<file path="src/rtl/cpu_pkg.sv">
`default_nettype none
// +------------------------------------------------------------------+
// | Module   : cpu_pkg                                               |
// | Purpose  : Shared instruction-field layout and the decoded       |
// |            register-field bundle passed from ID to EX.           |
// | Revision : 1.0 - initial release                                 |
// +------------------------------------------------------------------+
package cpu_pkg;

  localparam int REG_IDX_W = 5;

  localparam int RS_HI = 25;
  localparam int RS_LO = 21;
  localparam int RT_HI = 20;
  localparam int RT_LO = 16;
  localparam int RD_HI = 15;
  localparam int RD_LO = 11;
  localparam int IMM_W = 16;

  typedef struct packed {
    logic [REG_IDX_W-1:0] rs;
    logic [REG_IDX_W-1:0] rt;
    logic [REG_IDX_W-1:0] rd;
    logic [IMM_W-1:0]     imm;
  } id_bundle_t;

  // Only the operand-bearing low bits are passed in; the opcode is not decoded here.
  function automatic id_bundle_t decode_fields(input logic [RS_HI:0] instr);
    id_bundle_t b;
    b.rs  = instr[RS_HI:RS_LO];
    b.rt  = instr[RT_HI:RT_LO];
    b.rd  = instr[RD_HI:RD_LO];
    b.imm = instr[IMM_W-1:0];
    return b;
  endfunction

endpackage
`default_nettype wire

</file>
<file path="src/rtl/regfile_bypass.sv">
`default_nettype none
// +------------------------------------------------------------------+
// | Module   : regfile_bypass                                        |
// | Purpose  : Register array with one write port, reset init and    |
// |            two read ports that see a same-cycle write-back.      |
// | Revision : 1.0 - initial release                                 |
// +------------------------------------------------------------------+
module regfile_bypass
  import cpu_pkg::*;
#(
  parameter int XLEN       = 32,
  parameter int NREGS      = 32,
  parameter int ZERO_REG   = 1,
  parameter int INIT_INDEX = 1
) (
  input  logic                 clk,
  input  logic                 reset,
  input  logic [REG_IDX_W-1:0] rd_addr1,
  input  logic [REG_IDX_W-1:0] rd_addr2,
  input  logic                 wb_en,
  input  logic [REG_IDX_W-1:0] wb_addr,
  input  logic [XLEN-1:0]      wb_data,
  output logic [XLEN-1:0]      rd_data1,
  output logic [XLEN-1:0]      rd_data2
);

  localparam int AW = $clog2(NREGS);

  logic [XLEN-1:0] regs_q [NREGS];
  logic [XLEN-1:0] regs_d [NREGS];
  logic [AW-1:0]   wb_idx;
  logic [AW-1:0]   rd_idx1;
  logic [AW-1:0]   rd_idx2;
  logic            wb_write;

  // Upper index bits alias onto the smaller array and are intentionally ignored.
  assign wb_idx  = wb_addr[AW-1:0];
  assign rd_idx1 = rd_addr1[AW-1:0];
  assign rd_idx2 = rd_addr2[AW-1:0];

  generate
    if (AW < REG_IDX_W) begin : g_idx_hi
      logic unused_idx_hi;
      assign unused_idx_hi = ^{rd_addr1[REG_IDX_W-1:AW], rd_addr2[REG_IDX_W-1:AW],
                               wb_addr[REG_IDX_W-1:AW]};
    end
  endgenerate

  // Zero register (when enabled) is hard-wired: reads 0, write-back is dropped.
  function automatic logic [XLEN-1:0] bypass_read(
    input logic [AW-1:0]   idx,
    input logic [XLEN-1:0] stored,
    input logic            we,
    input logic [AW-1:0]   widx,
    input logic [XLEN-1:0] wdata
  );
    if (ZERO_REG != 0 && idx == '0) return '0;
    if (we && widx == idx) return wdata;
    return stored;
  endfunction

  // Write-enable qualified by the zero-register rule.
  always_comb begin
    wb_write = wb_en && !(ZERO_REG != 0 && wb_idx == '0);
  end

  // Next array contents: at most one entry changes per cycle.
  always_comb begin
    regs_d = regs_q;
    if (wb_write) regs_d[wb_idx] = wb_data;
  end

  // Array storage; reset seeds either the index value or zero.
  always_ff @(posedge clk or negedge reset) begin
    if (!reset) begin
      for (int i = 0; i < NREGS; i++) begin
        regs_q[i] <= (INIT_INDEX != 0) ? XLEN'(i) : '0;
      end
    end else begin
      regs_q <= regs_d;
    end
  end

  // Two read ports with write-through bypass.
  always_comb begin
    rd_data1 = bypass_read(rd_idx1, regs_q[rd_idx1], wb_en, wb_idx, wb_data);
    rd_data2 = bypass_read(rd_idx2, regs_q[rd_idx2], wb_en, wb_idx, wb_data);
  end

endmodule
`default_nettype wire

</file>
<file path="src/rtl/id_regfile_stage.sv">
`default_nettype none
// +------------------------------------------------------------------+
// | Module   : id_regfile_stage                                      |
// | Purpose  : Instruction-decode stage: splits the instruction,     |
// |            reads two operands and presents them through a        |
// |            registered valid/ready slot with flush and            |
// |            operand refresh while stalled.                        |
// | Revision : 1.0 - initial release                                 |
// +------------------------------------------------------------------+
module id_regfile_stage
  import cpu_pkg::*;
#(
  parameter int XLEN       = 32,
  parameter int NREGS      = 32,
  parameter int ZERO_REG   = 1,
  parameter int INIT_INDEX = 1
) (
  input  logic                 clk,
  input  logic                 reset,
  input  logic                 in_valid,
  output logic                 in_ready,
  input  logic [31:0]          instr_in,
  input  logic                 flush,
  output logic                 out_valid,
  input  logic                 out_ready,
  output logic [REG_IDX_W-1:0] out_rs,
  output logic [REG_IDX_W-1:0] out_rt,
  output logic [REG_IDX_W-1:0] out_rd,
  output logic [IMM_W-1:0]     out_imm,
  output logic [XLEN-1:0]      out_reg1,
  output logic [XLEN-1:0]      out_reg2,
  input  logic                 wb_en,
  input  logic [REG_IDX_W-1:0] wb_addr,
  input  logic [XLEN-1:0]      wb_data
);

  localparam int AW = $clog2(NREGS);

  id_bundle_t      in_fields;
  id_bundle_t      bundle_q, bundle_d;
  logic            out_valid_q, out_valid_d;
  logic [XLEN-1:0] reg1_q, reg1_d;
  logic [XLEN-1:0] reg2_q, reg2_d;
  logic [XLEN-1:0] rd_data1, rd_data2;
  logic            accept;
  logic            holding;
  logic            hit_rs, hit_rt;
  logic [AW-1:0]   wb_idx, held_rs_idx, held_rt_idx;
  logic            unused_opcode;

  assign unused_opcode = ^instr_in[31:RS_HI+1];
  assign in_fields     = decode_fields(instr_in[RS_HI:0]);

  // Ready depends only on the output slot, never on in_valid.
  assign in_ready = !out_valid_q || out_ready;
  assign accept   = in_valid && in_ready && !flush;
  assign holding  = out_valid_q && !out_ready;

  assign wb_idx      = wb_addr[AW-1:0];
  assign held_rs_idx = bundle_q.rs[AW-1:0];
  assign held_rt_idx = bundle_q.rt[AW-1:0];

  regfile_bypass #(
    .XLEN       (XLEN),
    .NREGS      (NREGS),
    .ZERO_REG   (ZERO_REG),
    .INIT_INDEX (INIT_INDEX)
  ) u_regfile (
    .clk      (clk),
    .reset    (reset),
    .rd_addr1 (in_fields.rs),
    .rd_addr2 (in_fields.rt),
    .wb_en    (wb_en),
    .wb_addr  (wb_addr),
    .wb_data  (wb_data),
    .rd_data1 (rd_data1),
    .rd_data2 (rd_data2)
  );

  // Write-back hitting a held operand index; keeps a stalled bundle from going stale.
  always_comb begin
    hit_rs = wb_en && (wb_idx == held_rs_idx) && !(ZERO_REG != 0 && held_rs_idx == '0);
    hit_rt = wb_en && (wb_idx == held_rt_idx) && !(ZERO_REG != 0 && held_rt_idx == '0);
  end

  // Output-slot next state: flush beats accept, accept beats drain, else hold/refresh.
  always_comb begin
    out_valid_d = out_valid_q;
    bundle_d    = bundle_q;
    reg1_d      = reg1_q;
    reg2_d      = reg2_q;
    if (flush) begin
      out_valid_d = 1'b0;
    end else if (accept) begin
      out_valid_d = 1'b1;
      bundle_d    = in_fields;
      reg1_d      = rd_data1;
      reg2_d      = rd_data2;
    end else if (out_valid_q && out_ready) begin
      out_valid_d = 1'b0;
    end else if (holding) begin
      if (hit_rs) reg1_d = wb_data;
      if (hit_rt) reg2_d = wb_data;
    end
  end

  // Output-slot registers; reset drops any in-flight bundle.
  always_ff @(posedge clk or negedge reset) begin
    if (!reset) begin
      out_valid_q <= 1'b0;
      bundle_q    <= '0;
      reg1_q      <= '0;
      reg2_q      <= '0;
    end else begin
      out_valid_q <= out_valid_d;
      bundle_q    <= bundle_d;
      reg1_q      <= reg1_d;
      reg2_q      <= reg2_d;
    end
  end

  assign out_valid = out_valid_q;
  assign out_rs    = bundle_q.rs;
  assign out_rt    = bundle_q.rt;
  assign out_rd    = bundle_q.rd;
  assign out_imm   = bundle_q.imm;
  assign out_reg1  = reg1_q;
  assign out_reg2  = reg2_q;

endmodule
`default_nettype wire

</file>
<file path="config.mk">
export PLATFORM = asap7
export DESIGN_NAME = id_regfile_stage
export DESIGN_NICKNAME = d
export VERILOG_FILES = /design/src/rtl/cpu_pkg.sv /design/src/rtl/regfile_bypass.sv /design/src/rtl/id_regfile_stage.sv
export SDC_FILE = /design/constraint.sdc
export NUM_CORES = 2
export LEC_CHECK = 0
export BUFFER_PORTS_ARGS = -buffer_cell BUFx3_ASAP7_75t_R
export CAP_MARGIN = 20
export CORE_UTILIZATION = 55
export CORNER = TC
export DETAILED_ROUTE_END_ITERATION = 8
export PLACE_DENSITY_LB_ADDON = 0.1
export RECOVER_POWER = 25
export SYNTH_ARGS = -nofsm -noshare
export SYNTH_HDL_FRONTEND = slang
export SYNTH_HIERARCHICAL = 1
export SYNTH_MINIMUM_KEEP_SIZE = 0
export SYNTH_SLANG_ARGS = --single-unit
</file>
<file path="constraint.sdc">
# times in ps, capacitances in fF
create_clock -name clk -period 840 [get_ports clk]
set_clock_uncertainty 5 [all_clocks]
set_input_delay 42 -clock clk [delete_from_list [all_inputs] [get_ports clk]]
set_output_delay 42 -clock clk [all_outputs]
set_load 1 [all_outputs]
</file>
==> results.cfg <==
[worst_setup_path]
cp-start-kind = input port
crit_fanout = 139
worst-setup-path-type = in2reg
crit_required_ps = 936
endpoint_kind = register
crit_arrival_ps = 659

[synthesis]
ys_seq_elements = 1083
yosysWarnings = 33
syn_inst = 7543
ys_seq_area_share_pct = 41.3
synth.area.top_cells = DFFASRHQNx1, AO21x1, NOR2x1, OA211x2, NAND2x1
synthAdderAreaFrac_pct = 0
synthXorXnorAreaFrac_pct = 0.292
synth_compound_area_share_pct = 28.5
avgSynthCellArea_um2 = 0.132
synth_common_cells = AO21x1, DFFASRHQNx1, NOR2x1, OA211x2, NAND2x1
synthFlopType = DFFASRHQNx1
synth_top_area_share_pct = 41.3
synthArstFlopShare_pct = 100
yosys.area_share.simple_pct = 21.7
yosys.area.top_type = DFFASRHQNx1
synth.cell_area_um2 = 993
ys_types = 49
synth_most_common_cell = AO21x1
synth_comb_area_leader = compound AO/OA/AOI/OAI gates

[status]
status = finished with violations
violations = capacitance limit, slew limit

[floorplanning]
ios = 172
rows = 157
die_h_um = 44.5
die_area_mm2 = 0.00198
core_area_mm2 = 0.00180
die_width_um = 44.5
initial_core_util_pct = 55.2

[timing]
rsz0062_at_grt = no
setup_tns_ps = 0
finalCritPeriodShare_pct = 67.0
fmax_mhz = 1780
hold_viol = 0
setup_viol = 0
fin_crit_ps = 563
tightestPinTransition_ps = 594
final_max_slew_viol_count = 596
max_slew_margin_pct = -85.7

[global_routing]
grt_max_degree = 140
track_usage_pct = 19.6
first_global_vias = 65600
grt_overflow = 0
grt_pass1_wl_um = 46100

[drt]
ant_nets = 0
vias = 81400
drcViolationCount = 0
first_pass_iters = 5
wl_per_cell_um = 3.81
viasPerCell = 9.20
wl_um = 33800
dr.first_iter.drc_count = 2750

[clock_network]
clockBufferDepth = 3
htree_num_levels = 3
insertion_delay_ps = 117
cts_sinks = 1083
tritoncts = built
root_buffer = BUFx8
clk_pin_slew_ps = 23
cts_setup_buffers = 0
cts_inserted_buffers = 67
ctsHoldBuffers = 167

[pwr]
peakVddDrop_v = 0.00265
leakage_nw = 683
total_power_w = 0.00512
cellPowerDensity_mw_per_mm2 = 4810

[layout]
diodes = 0
drive_above_1_share_pct = 24.0
synthToLayoutAreaGrowth_pct = 7.23
nets = 8486

[job]
cap_violations = 1

[worst_hold_path]
min_path_type = in2reg

[placed_design]
gp_congestion = 0.608
port_buffers = 165
dp_hpwl_um = 18900
==> final timing paths <==
check,startpoint,to,slack [ps],cells past startpoint
min,wb_data[22],u_regfile/regs_q[534],11,4
min reg2reg,u_regfile/regs_q[636],u_regfile/regs_q[636],72,2
max reg2reg,out_valid,out_reg1[28],382,7
min in group asynchronous,reset,u_regfile/regs_q[258],94,4
max,instr_in[16],out_reg2[9],277,10
max in group asynchronous,reset,u_regfile/regs_q[163],299,7
==> per-stage QoR <==
step | hold slack (ps) | cells | area [um2] | util, % | worst slack (ps)
floorplan | 10.3 | 8624 | 1040 | - | 497
global placement | 49.7 | 8566 | 1030 | 57.0 | 221
detailed placement | 49.7 | 8566 | 1030 | 57.0 | 224
CTS | 0.223 | 8847 | 1070 | 59.2 | 339
global route | 3.74 | 8849 | 1070 | 59.2 | 298
finish | 11.5 | 8849 | 1070 | 59.2 | 277
==> cells by family (layout without fill, tap and decap cells) <==
| logic type | Yosys count | in the layout |
|---|---|---|
| compound gates | 2704 | 2704 |
| simple gates | 2426 | 2426 |
| other cells | 2 | 1083 |
| flops | 1083 | 1083 |
| buf+inv | 1310 | 1142 |
| xor+xnor | 18 | 18 |
==> routing by layer <==
layer  up-vias  track usage, %  wire length [um]
M7           -               0                 5
M6           4           0.231                65
M5          30            3.28               906
M4         671            9.66              6940
M3        8931            38.4             15700
M2       45300            45.4             10200
M1       26400               -                 -
==> worst max-delay path, stage by stage <==
cell	delay, ps
BUFx2	17
BUFx12	33
BUFx10	81
OA211x2	116
AO21x1	30
OA211x2	34
AO221x1	34
AO221x1	31
AO21x1	35
OA33x2	42
==> sequential cells by signal (all words and copies together) (netlist names) <==
register and flops:
u_regfile/regs_q 992, out_valid 1, out_reg1 32, out_rd 5
out_reg2 32, out_rs 5, out_rt 5, out_imm 11
==> power breakdown <==
group | switching [W] | internal, W
clock network | 0.000572 | 0.000663
logic | 0.000752 | 0.000882
registers | 0.000367 | 0.00189
==> placed cells by master, fill, tap and decap left out, drive strengths merged, types with 6 or more instances in the layout <==
cell / instances
AOI22: 22
AND4: 12
AOI221: 12
AOI211: 40
AO21: 1390
NAND2: 692
DFFASRHQN: 1083
OA222: 7
TIEHI: 1083
AND3: 85
OR3: 126
AO32: 36
OA31: 17
OA33: 78
XNOR2: 16
OA21: 230
OR2: 114
OAI21: 65
INV: 563
OR4: 76
AO22: 19
OR5: 6
BUF: 578
AND2: 241
NOR2: 1069
AOI21: 10
OA211: 701
AO221: 65
==> area by class of cell <==
cell class,count,area [um2]
Clock buffer,106,26.7
Clock inverter,8,0.933
Fill cell,9636,734
Inverter,556,24.7
Multi-Input combinational cell,5148,501
Sequential cell,1083,411
Tap cell,393,11.5
Tie cell,1083,47.4
Timing Repair Buffer,472,42.7
Power figures use the tool's default switching activity.
